The PDK used here is IHP SG13G2 with a modified .lib file: the timing, capacitance and power values were changed, while the .lef, .gds and wire RC files are unchanged. All results below are for the modified .lib, and differ from what the original PDK gives.

==> config.mk <==
export PLATFORM = ihp-sg13g2
export DESIGN_NAME = pipe_control
export DESIGN_NICKNAME = d
export VERILOG_FILES = /design/src/rtl/flappy_pkg.sv /design/src/rtl/lfsr8.sv /design/src/rtl/pipe_control.sv
export SDC_FILE = /design/constraint.sdc
export NUM_CORES = 1
export LEC_CHECK = 0
export BUFFER_PORTS_ARGS = -buffer_cell sg13g2_buf_4
export CAP_MARGIN = 25
export CORE_UTILIZATION = 43
export CTS_CLUSTER_DIAMETER = 40
export DETAILED_ROUTE_END_ITERATION = 12
export LIB_FILES = /design/modified/sg13g2_stdcell_typ_1p20V_25C.lib
export PLACE_DENSITY_LB_ADDON = 0.05
export RECOVER_POWER = 25
export SLEW_MARGIN = 15
export SYNTH_ARGS = -nofsm -noshare
export SYNTH_HDL_FRONTEND = slang
export SYNTH_SLANG_ARGS = --single-unit
==> constraint.sdc <==
create_clock -name CLK -period 2.2 [get_ports CLK]
set_clock_uncertainty 0.05 [all_clocks]
set_input_delay 0.33 -clock CLK [delete_from_list [all_inputs] [get_ports CLK]]
set_output_delay 0.33 -clock CLK [all_outputs]
set_load 0.005 [all_outputs]
==> src/rtl/flappy_pkg.sv <==
// flappy_pkg: shared screen geometry, pipe FSM states
// and the hole clamp helper.
package flappy_pkg;

  localparam int SCREEN_W  = 320;
  localparam int SCREEN_H  = 240;
  localparam int PIPE_W    = 40;
  localparam int HOLE_SIZE = 50;

  typedef enum logic [1:0] {
    ST_IDLE,
    ST_RUN,
    ST_STOPPED
  } pipe_state_e;

  function automatic logic [7:0] clamp8(
    input logic [7:0] v,
    input logic [7:0] lo,
    input logic [7:0] hi
  );
    logic [7:0] r;
    r = v;
    if (v < lo) r = lo;
    else if (v > hi) r = hi;
    return r;
  endfunction

endpackage

==> src/rtl/lfsr8.sv <==
// lfsr8: 8-bit Fibonacci LFSR, taps 8,6,5,4.
// Free-running; a non-zero seed keeps it off zero.
module lfsr8 #(
  parameter logic [7:0] SEED = 8'hA5
) (
  input  logic       clk,
  input  logic       rst,
  output logic [7:0] q
);

  logic fb;

  assign fb = q[7] ^ q[5] ^ q[4] ^ q[3];

  always_ff @(posedge clk or posedge rst) begin
    if (rst) q <= SEED;
    else     q <= {q[6:0], fb};
  end

endmodule

==> src/rtl/pipe_control.sv <==
// pipe_control: scrolls one pipe leftward per frame,
// reloads it with a random hole and flags bird passes.
module pipe_control
  import flappy_pkg::*;
#(
  parameter int         SCREEN_WIDTH = SCREEN_W,
  parameter int         SCROLL_STEP  = 1,
  parameter int         BIRD_X       = 60,
  parameter int         Y_MIN        = 20,
  parameter int         Y_MAX        = 190,
  parameter logic [7:0] LFSR_SEED    = 8'hA5
) (
  input  logic       CLK,
  input  logic       RESET,
  input  logic       FRAME_TICK,
  input  logic       START,
  input  logic       HALT,
  output logic [8:0] PIPE_X_POSITION,
  output logic [7:0] PIPE_Y_HOLE_POSITION,
  output logic       PIPE_PASSED,
  output logic       RUNNING
);

  localparam logic [8:0] X_LOAD = 9'(SCREEN_WIDTH);
  localparam logic [8:0] STEP   = 9'(SCROLL_STEP);
  localparam logic [8:0] BIRD   = 9'(BIRD_X);
  localparam logic [7:0] Y_LO   = 8'(Y_MIN);
  localparam logic [7:0] Y_HI   = 8'(Y_MAX);

  pipe_state_e state_q, state_d;
  logic [8:0]  x_q, x_d;
  logic [7:0]  hole_q, hole_d;
  logic        passed_q, passed_d;
  logic        running_q;
  logic [7:0]  lfsr_q;
  logic [7:0]  hole_new;

  lfsr8 #(.SEED(LFSR_SEED)) u_lfsr (
    .clk (CLK),
    .rst (RESET),
    .q   (lfsr_q)
  );

  assign hole_new = clamp8(lfsr_q, Y_LO, Y_HI);

  always_comb begin
    state_d  = state_q;
    x_d      = x_q;
    hole_d   = hole_q;
    passed_d = 1'b0;
    unique case (state_q)
      ST_IDLE: begin
        x_d = X_LOAD;
        if (START) state_d = ST_RUN;
      end
      ST_RUN: begin
        if (HALT) begin
          state_d = ST_STOPPED;
        end else if (FRAME_TICK) begin
          if (x_q >= STEP) begin
            x_d      = x_q - STEP;
            passed_d = (x_q >= BIRD) && (x_d < BIRD);
          end else begin
            // wrap: reload at the right edge, new hole
            x_d    = X_LOAD;
            hole_d = hole_new;
          end
        end
      end
      ST_STOPPED: begin
        if (START && !HALT) begin
          state_d = ST_RUN;
          x_d     = X_LOAD;
          hole_d  = hole_new;
        end
      end
      default: state_d = ST_IDLE;
    endcase
  end

  always_ff @(posedge CLK or posedge RESET) begin
    if (RESET) begin
      state_q   <= ST_IDLE;
      x_q       <= X_LOAD;
      hole_q    <= Y_LO;
      passed_q  <= 1'b0;
      running_q <= 1'b0;
    end else begin
      state_q   <= state_d;
      x_q       <= x_d;
      hole_q    <= hole_d;
      passed_q  <= passed_d;
      running_q <= (state_d == ST_RUN);
    end
  end

  assign PIPE_X_POSITION      = x_q;
  assign PIPE_Y_HOLE_POSITION = hole_q;
  assign PIPE_PASSED          = passed_q;
  assign RUNNING              = running_q;

endmodule

==> ihp-sg13g2_excerpts/config.mk <==
# Some lines of ihp-sg13g2/config.mk
# The design's config.mk overrides what is set with ?=.
export DONT_USE_CELLS += \
sg13g2_lgcp_1 \
sg13g2_sighold \
sg13g2_slgcp_1 \
sg13g2_dfrbp_2
export IO_PLACER_V ?= Metal2
export IO_PLACER_H ?= Metal3
export MIN_ROUTING_LAYER    ?= Metal2
export MAX_ROUTING_LAYER    ?= Metal5
==> ihp-sg13g2_excerpts/tech.lef <==
# Some lines of ihp-sg13g2/lef/sg13g2_tech.lef
LAYER Metal2
  TYPE ROUTING ;
  DIRECTION VERTICAL ;
  PITCH 0.48 ;
  WIDTH 0.20 ;
END Metal2
LAYER Metal3
  TYPE ROUTING ;
  DIRECTION HORIZONTAL ;
  PITCH 0.42 ;
  WIDTH 0.20 ;
END Metal3
LAYER Metal4
  TYPE ROUTING ;
  DIRECTION VERTICAL ;
  PITCH 0.48 ;
  WIDTH 0.20 ;
END Metal4
LAYER Metal5
  TYPE ROUTING ;
  DIRECTION HORIZONTAL ;
  PITCH 0.42 ;
  WIDTH 0.20 ;
END Metal5
# Some lines of ihp-sg13g2/lef/sg13g2_stdcell.lef
SITE CoreSite
  CLASS CORE ;
  SIZE 0.48 BY 3.78 ;
END CoreSite
==> ihp-sg13g2_excerpts/setRC.tcl <==
# Some lines of ihp-sg13g2/setRC.tcl
# kohm/um and pF/um, for estimates until the routed wires are extracted.
set_layer_rc -layer Metal2 -resistance 2.53519E-03 -capacitance 1.69121E-04
set_layer_rc -layer Metal3 -resistance 1.54329E-03 -capacitance 1.82832E-04
set_layer_rc -layer Metal4 -resistance 6.31424E-04 -capacitance 1.66454E-04
set_layer_rc -layer Metal5 -resistance 6.84051E-04 -capacitance 8.57431E-05
set_wire_rc -signal -resistance 2.07259E-03 -capacitance 1.73072E-04
set_wire_rc -clock -resistance 2.48603E-03 -capacitance 1.44812E-04
==> ihp-sg13g2_excerpts/modified/cells.lib <==
/* modified .lib: these are not the original PDK's values */
/* Excerpt of the modified library that the flow read. It holds, for a selection of cell families,
   the type with the most instances after synthesis. It also covers part of the worst setup path
   after synthesis. Some of that path's arcs have their delay table, with only the index points near
   the path's slews and loads. Where several tables fit an arc's edges, the slowest sets its delay;
   tables that set no delay on this path are left out. Further tables are examples, with their first
   few index points only. Other cells, attributes and tables are omitted. */
/* /design/modified/sg13g2_stdcell_typ_1p20V_25C.lib (modified) */
library (sg13g2_stdcell_typ_1p20V_25C) {
  delay_model : table_lookup;
  capacitive_load_unit (1,pf);
  leakage_power_unit : "1pW";
  time_unit : "1ns";
  voltage_unit : "1V";
  nom_voltage : 1.2;
  power_lut_template (POWER_7x7ds1) {
    variable_1 : input_transition_time;
    variable_2 : total_output_net_capacitance;
  }
  lu_table_template (TIMING_DELAY_7x7ds1) {
    variable_1 : input_net_transition;
    variable_2 : total_output_net_capacitance;
  }
  power_lut_template (passive_POWER_7x1ds1) {
    variable_1 : input_transition_time;
  }
  cell (sg13g2_a22oi_1) {
    area : 10.8486;
    cell_leakage_power : 226.35;
    pin (Y) {
      direction : "output";
      function : "!((A1*A2)+(B1*B2))";
      timing () {
        related_pin : "A1";
        timing_sense : negative_unate;
        timing_type : combinational;
        cell_rise (TIMING_DELAY_7x7ds1) {
          index_1 ("0.0186, 0.0966, 0.174");
          index_2 ("0.001, 0.0234");
          values ( \
            "0.0648904, 0.22266", \
            "0.0984336, 0.262627", \
            "0.118381, 0.295895" \
          );
        }
      }
    }
    pin (A1) {
      direction : "input";
      capacitance : 0.00294843;
    }
    pin (A2) {
      direction : "input";
      capacitance : 0.00294091;
    }
    pin (B1) {
      direction : "input";
      capacitance : 0.00288598;
    }
    pin (B2) {
      direction : "input";
      capacitance : 0.00286462;
    }
  }
  cell (sg13g2_and2_1) {
    area : 9.072;
    cell_leakage_power : 244.946;
    pin (X) {
      direction : "output";
      function : "(A*B)";
      timing () {
        related_pin : "A";
        timing_sense : positive_unate;
        timing_type : combinational;
        cell_rise (TIMING_DELAY_7x7ds1) {
          index_1 ("0.0186, 0.0966");
          index_2 ("0.001, 0.0234, 0.039");
          values ( \
            "0.0901646, 0.183712, 0.243148", \
            "0.133943, 0.228813, 0.288146" \
          );
        }
      }
    }
    pin (A) {
      direction : "input";
      capacitance : 0.00287309;
    }
    pin (B) {
      direction : "input";
      capacitance : 0.00286582;
    }
  }
  cell (sg13g2_buf_2) {
    area : 9.072;
    cell_leakage_power : 254.163;
    pin (X) {
      direction : "output";
      function : "A";
    }
    pin (A) {
      direction : "input";
      capacitance : 0.00201683;
    }
  }
  cell (sg13g2_buf_8) {
    area : 23.5872;
    pin (X) {
      direction : "output";
      function : "A";
      timing () {
        related_pin : "A";
        timing_sense : positive_unate;
        timing_type : combinational;
        cell_rise (TIMING_DELAY_7x7ds1) {
          index_1 ("0.0966, 0.174");
          index_2 ("0.001, 0.1872");
          values ( \
            "0.173305, 0.310236", \
            "0.218811, 0.359374" \
          );
        }
      }
    }
    pin (A) {
      direction : "input";
      capacitance : 0.00659565;
    }
  }
  cell (sg13g2_dfrbpq_1) {
    area : 48.9888;
    cell_leakage_power : 1000.61;
    pin (Q) {
      direction : "output";
      function : "IQ";
      timing () {
        related_pin : "CLK";
        timing_sense : non_unate;
        timing_type : rising_edge;
        cell_fall (TIMING_DELAY_7x7ds1) {
          index_1 ("0.0186, 0.0966, 0.174");
          index_2 ("0.001, 0.0234");
          values ( \
            "0.274627, 0.37223", \
            "0.341571, 0.439398", \
            "0.386575, 0.48435" \
          );
        }
      }
    }
    pin (CLK) {
      direction : "input";
      capacitance : 0.00216035;
      internal_power () {
        rise_power (passive_POWER_7x1ds1) {
          index_1 ("0.0186, 0.0966");
          values ( \
            "0.0135876, 0.0131124" \
          );
        }
      }
    }
    pin (D) {
      direction : "input";
      capacitance : 0.0011073;
    }
    pin (RESET_B) {
      direction : "input";
      capacitance : 0.00396759;
    }
    ff (IQ,IQN) {
      clear : "RESET_B'";
      clocked_on : "CLK";
      next_state : "D";
    }
  }
  cell (sg13g2_inv_1) {
    area : 5.4432;
    cell_leakage_power : 88.8345;
    pin (Y) {
      direction : "output";
      function : "!(A)";
      timing () {
        related_pin : "A";
        timing_sense : negative_unate;
        timing_type : combinational;
        cell_rise (TIMING_DELAY_7x7ds1) {
          index_1 ("0.0186, 0.0966");
          index_2 ("0.001, 0.0234, 0.039");
          values ( \
            "0.0341374, 0.140929, 0.212707", \
            "0.0661234, 0.211449, 0.286088" \
          );
        }
      }
      internal_power () {
        related_pin : "A";
        rise_power (POWER_7x7ds1) {
          index_1 ("0.0186, 0.0966, 0.174");
          index_2 ("0.001, 0.0234, 0.039");
          values ( \
            "0.00183723, 0.00236256, 0.00235534", \
            "0.00183668, 0.00207013, 0.00216289", \
            "0.00205869, 0.00200273, 0.00205877" \
          );
        }
      }
    }
    pin (A) {
      direction : "input";
      capacitance : 0.00306817;
    }
  }
  cell (sg13g2_mux2_1) {
    area : 18.144;
    cell_leakage_power : 431.093;
    pin (X) {
      direction : "output";
      function : "(!S*A0)+(S*A1)";
      timing () {
        related_pin : "S";
        timing_sense : negative_unate;
        timing_type : combinational;
        when : "(A0 * !A1)";
        cell_fall (TIMING_DELAY_7x7ds1) {
          index_1 ("0.0186, 0.0966");
          index_2 ("0.001, 0.0234");
          values ( \
            "0.158012, 0.23334", \
            "0.196071, 0.271317" \
          );
        }
      }
      internal_power () {
        related_pin : "S";
        rise_power (POWER_7x7ds1) {
          index_1 ("0.0186, 0.0966, 0.174");
          index_2 ("0.001, 0.0234, 0.039");
          values ( \
            "0.0084414, 0.00879535, 0.00882093", \
            "0.00835645, 0.00869246, 0.00874677", \
            "0.00832743, 0.0085976, 0.00865489" \
          );
        }
      }
    }
    pin (A0) {
      direction : "input";
      capacitance : 0.00300299;
    }
    pin (A1) {
      direction : "input";
      capacitance : 0.00311538;
    }
    pin (S) {
      direction : "input";
      capacitance : 0.00545433;
    }
  }
  cell (sg13g2_nand3_1) {
    area : 9.072;
    cell_leakage_power : 102.006;
    pin (Y) {
      direction : "output";
      function : "!(A*B*C)";
      timing () {
        related_pin : "C";
        timing_sense : negative_unate;
        timing_type : combinational;
        cell_fall (TIMING_DELAY_7x7ds1) {
          index_1 ("0.174, 0.3294, 0.6408, 1.263");
          index_2 ("0.001, 0.0234");
          values ( \
            "0.129856, 0.325238", \
            "0.160224, 0.384058", \
            "0.199848, 0.481481", \
            "0.248452, 0.63141" \
          );
        }
      }
    }
    pin (A) {
      direction : "input";
      capacitance : 0.00308135;
    }
    pin (B) {
      direction : "input";
      capacitance : 0.00322015;
    }
    pin (C) {
      direction : "input";
      capacitance : 0.00318771;
    }
  }
  cell (sg13g2_nor2b_1) {
    area : 9.072;
    cell_leakage_power : 168.033;
    pin (Y) {
      direction : "output";
      function : "!(A+!B_N)";
    }
    pin (A) {
      direction : "input";
      capacitance : 0.00277731;
    }
    pin (B_N) {
      direction : "input";
      capacitance : 0.00215263;
    }
  }
  cell (sg13g2_nor4_2) {
    area : 21.7728;
    pin (Y) {
      direction : "output";
      function : "!(A+B+C+D)";
      timing () {
        related_pin : "A";
        timing_sense : negative_unate;
        timing_type : combinational;
        cell_rise (TIMING_DELAY_7x7ds1) {
          index_1 ("0.0186, 0.0966, 0.174");
          index_2 ("0.001, 0.0468, 0.078");
          values ( \
            "0.128997, 0.447892, 0.661773", \
            "0.158526, 0.478059, 0.692708", \
            "0.177844, 0.500719, 0.715611" \
          );
        }
      }
    }
    pin (A) {
      direction : "input";
      capacitance : 0.00547094;
    }
    pin (B) {
      direction : "input";
      capacitance : 0.0054313;
    }
    pin (C) {
      direction : "input";
      capacitance : 0.00538846;
    }
    pin (D) {
      direction : "input";
      capacitance : 0.00525727;
    }
  }
  cell (sg13g2_o21ai_1) {
    area : 9.072;
    cell_leakage_power : 227.952;
    pin (Y) {
      direction : "output";
      function : "!((A1+A2)*B1)";
      timing () {
        related_pin : "A2";
        timing_sense : negative_unate;
        timing_type : combinational;
        cell_rise (TIMING_DELAY_7x7ds1) {
          index_1 ("0.0186, 0.0966, 0.174, 0.3294");
          index_2 ("0.001, 0.0234");
          values ( \
            "0.0894802, 0.331037", \
            "0.134483, 0.385548", \
            "0.166069, 0.438796", \
            "0.211639, 0.537783" \
          );
        }
      }
    }
    pin (A1) {
      direction : "input";
      capacitance : 0.00380985;
    }
    pin (A2) {
      direction : "input";
      capacitance : 0.00377488;
    }
    pin (B1) {
      direction : "input";
      capacitance : 0.00362688;
    }
  }
  cell (sg13g2_xnor2_1) {
    area : 14.5152;
    cell_leakage_power : 227.877;
    pin (Y) {
      direction : "output";
      function : "!(A^B)";
      timing () {
        related_pin : "A";
        timing_sense : non_unate;
        timing_type : combinational;
        cell_rise (TIMING_DELAY_7x7ds1) {
          index_1 ("0.0186, 0.0966");
          index_2 ("0.001, 0.0234");
          values ( \
            "0.0587478, 0.201328", \
            "0.0884928, 0.23607" \
          );
        }
      }
    }
    pin (A) {
      direction : "input";
      capacitance : 0.00635262;
    }
    pin (B) {
      direction : "input";
      capacitance : 0.00574979;
    }
  }
}
(results with the modified .lib)
; ---- Use of the excerpt's cells after synthesis
[synth_cell_usage]
columns = cell, n, total_area_um2
row1 = dfrbpq_1, 28, 1371.7
row2 = inv_1, 24, 130.6
row3 = o21ai_1, 12, 108.9
row4 = mux2_1, 8, 145.2
row5 = a22oi_1, 8, 86.8
row6 = nand3_1, 8, 72.6
row7 = nor2b_1, 5, 45.4
row8 = xnor2_1, 3, 43.5
row9 = and2_1, 2, 18.1
row10 = buf_2, 2, 18.1
row11 = buf_8, 1, 23.6
row12 = nor4_2, 1, 21.8
row13 = other types (9), 37, 337.5
row14 = all cells, 139, 2423.7

; ---- Cell delays on the worst setup path before layout
; Ideal clock, no wire load.
[synth_path_start]
path_type = register to register
launch_clk_at_ns = 0.0000
[synth_path_arcs]
columns = cell, pins, edges, input_transition_ns, output_load_pF, arc_delay_ns, out_arrival_ns
row1 = dfrbpq_1, CLK to Q, rise to fall, 0.0000, 0.0166, 0.3265, 0.3265
row2 = nor4_2, A to Y, fall to rise, 0.1053, 0.0267, 0.3402, 0.6667
row3 = nand3_1, C to Y, rise to fall, 0.3309, 0.0036, 0.1861, 0.8528
row4 = o21ai_1, A2 to Y, fall to rise, 0.1080, 0.0067, 0.2039, 1.0567
row5 = buf_8, A to X, rise to rise, 0.1726, 0.0440, 0.2505, 1.3072
row6 = mux2_1, S to X, rise to fall, 0.0772, 0.0011, 0.1870, 1.4941
[synth_capture]
arrival_ns = 1.4941
required_time_ns = 1.9301
setup_slack_ns = 0.4359

(results with the modified .lib)
==> results.md <==
* CTS tree: done
* Worst path max stage delay at ~460 ps
* Largest net degree at the start of global routing at 9
* CTS Sinks at 28
* Fin crit share at roughly 93%
* CP Launch Type: flip-flop
* HPWL after detailed placement at between 3000 and 4000 um
* CTS buffer count at 5
* Share of cells above drive strength 1 at 16.9%
* F_max at 491 MHz
* Slew at the pin with the worst max-slew slack at around 410 ps
* Max Slew Vio Count at 0
* DIE AREA at approximately 12000 sq um
* Total Routing Usage GR at 5.03%
* Slowest CP cell: nand4_1
* Switching Share at a little over a fifth
* Worst hold path class: input pin to flip-flop
* Layout area overhead at 19.1%
* Leak at approximately 350 nW
* Final Cell Area at around 2900 sq um
* Final GP Congestion at 0.487
* Cells taking the most area after synthesis: dfrbpq_1, mux2_1, inv_1
* Drt initial violations at 85
* Commonest cells post-synth: dfrbpq_1, inv_1, o21ai_1
* Placed Area at between 2000 and 3000 sq um
* Final wirelength at 4140 um
* WP data required at ~2300 ps
* Total gr overflow at 0
* Count leader, synth: dfrbpq_1
* Vias in the first global route at approximately 1100
* Max Root-Sink Buffers at 2
* Wire per inst at roughly 23 um
* Net Sw Power at about 0.44 mW
* Mapped Avg Cell Area at roughly 17 sq um
* Initial Utilization at a little under half
* Clock share of power at between 10% and 20%
* Hold buffers post-CTS at 0
* Reg clk slew, reported paths at about 90 ps
* Setup CP Type: flip-flop to flip-flop
* MaxCap Viol Count at 0
* Global-route wire length before repair at 6780 um
* H-Tree Depth at 2
* Final setup fails at 0
* Mux cell area share after synthesis at roughly 6.0%
* Number of gates resized after cts at 0
* Post-synth cell types at 21
* Worst vdd ir at 0.00318 V
* Setup TNS at 0 ps
* Power per cell area at roughly 700 nW/um^2
* N_taps at 0
* Cell-by-cell trace of the critical path: nor4_2 -> buf_1 -> nand4_1 -> nand3_1 -> o21ai_1
* Row count at 19
* Top-area cell type share of the netlist area at between 50% and 60%
* Final ANT Viol Nets at 0
* Ant diodes at 0
* Min Clock Period, post-route at 2040 ps
* Slew margin rel. at 83.7%
* XOR/XNOR Fraction of Synth Area at around 1.8%
* Unrepaired setup endpoints after global routing: no
* Largest family of logic cells by synthesized area: simple AND/OR/NAND/NOR gates
* Cell Area, Synth at approximately 2400 sq um
* Setup crit end kind: flip-flop
* Drt drc at 0
* Io pins at 24
* Initial antenna violation count at 0
* Simple-gate portion of the synthesized area at 17.6%
* Via count at around 1100
* Pins over their fanout limit at 0
* Pre-CTS setup slack at roughly 200 ps
* Internal power at ~1.6 mW
* Compound-Gate Fraction of Synth Area at approximately a tenth
* Clk Latency, worst-skew pair at about 380 ps
* Fill cells at 305
* Post-synthesis cell type with the largest combined area: dfrbpq_1
* Port Buffers at 23
* Inst Count DP at about 170
* Primary FF master, synth: dfrbpq_1
* Finished Layout Cells at between 150 and 200
* Yosys warns at 1
* Sequential area share after synthesis at a little under three fifths
* Final net count at 184
* Mapped Cells at around 140
* Fin. Hold Viols at 0
* Die Width at approximately 110 um
* CTS Root Cell: buf_4
* Core Footprint at between 5000 and 6000 sq um
* Final worst slack at approximately 160 ps
* Syn Nets at 144
* Sequential Power Share at a little under three fifths
* Via density per instance at 6.18
* Critical path peak fanout at 7
* Postcts setup bufs at 0
* Pre-antenna DRT Iters at 4
* Yosys reg bits at 28
* Die Ht at about 110 um
* Combinational share of power at 33.3%
* Critical path arrival at 2150 ps
* Status: completed
==> stage by stage <==
step / power [mW] / utilization, % / hold slack, ps
6_report: 2.03 / 54.0 / 213
4_1_cts: 2.04 / 54.0 / 206
5_1_grt: 2.13 / 54.0 / 213
2_1_floorplan: 1.51 / - / 366
3_5_place_dp: 1.84 / 52.7 / 402
3_3_place_gp: 1.83 / 52.7 / 404
==> worst paths after layout <==
kind / startpoint / to / slack, ps / cells after the start
setup / recovery: PIPE_X_POSITION[5] / PIPE_X_POSITION[3] / 160 / 5
hold / removal: HALT / state_q[1] / 210 / 3
setup reg to reg: PIPE_X_POSITION[5] / PIPE_X_POSITION[3] / 160 / 5
hold reg to reg: u_lfsr.q[0] / u_lfsr.q[1] / 440 / 1
max in group asynchronous: RESET / PIPE_X_POSITION[0] / 810 / 3
min in group asynchronous: RESET / PIPE_Y_HOLE_POSITION[6] / 670 / 2
==> sequential cells by signal, summed over array words and instances, names as in the netlist <==
name / count
u_lfsr.q: 8
state_q: 1
PIPE_X_POSITION: 9
PIPE_PASSED: 1
RUNNING: 1
PIPE_Y_HOLE_POSITION: 8
==> final cells by class <==
class | instances | area, sq um | share of cell area (%)
Clock buffer | 5 | 72.6 | 2.51
Inverter | 24 | 131 | 4.53
Multi-Input combinational cell | 82 | 865 | 30.0
Sequential cell | 28 | 1370 | 47.5
Timing Repair Buffer | 38 | 446 | 15.5
==> cell families (layout without fill, tap and decap cells) <==
logic type                Yosys count  in the layout
AOI/OAI and AO/OA                  26             26
xor gates and xnor gates            3              3
buffers and inverters              29             67
DFF                                28             28
muxes                               8              8
and+or+nand+nor                    45             45
==> worst max-delay path, delay by kind of cell (launching register included) <==
| family | cells | cell delay, ps |
|---|---|---|
| DFF | 1 | 430 |
| AOI/OAI and AO/OA | 1 | 120 |
| and+or+nand+nor | 3 | 840 |
| buffers and inverters | 1 | 380 |
==> cells in the final DEF, fill, tap and decap left out <==
cell type and n:
buf_4 27, a22oi_1 8, inv_1 24, nand2_1 8, nor3_1 3, buf_1 13
nand4_1 7, dlygate4sd2_1 1, xnor2_1 3, nand2b_1 3, mux2_1 8, nor2_1 3
and2_1 2, nor4_1 3, dfrbpq_1 28, nand3b_1 2, nand3_1 8, o21ai_1 12
a21oi_1 6, nor4_2 1, buf_2 2, nor2b_1 5
==> routing by layer <==
| layer | global-route usage, % | up-vias | share of wire (%) | routed length (um) |
|---|---|---|---|---|
| Metal2 | 13.9 | 496 | 56 | 2330 |
| Metal1 | - | 578 | - | - |
| Metal4 | 0 | 0 | 1.7 | 70 |
| Metal5 | 0 | - | 0 | 0 |
| Metal3 | 7.13 | 20 | 42 | 1740 |
==> power by group through the flow <==
stage | clock network, mW | logic, mW | registers (mW)
after floorplan | 0 | 0.355 | 1.15
after global placement | 0 | 0.665 | 1.16
after detailed placement | 0 | 0.678 | 1.16
after CTS | 0.216 | 0.680 | 1.14
after global routing | 0.232 | 0.740 | 1.16
final | 0.211 | 0.675 | 1.14
(Power assumes the default switching activity.)
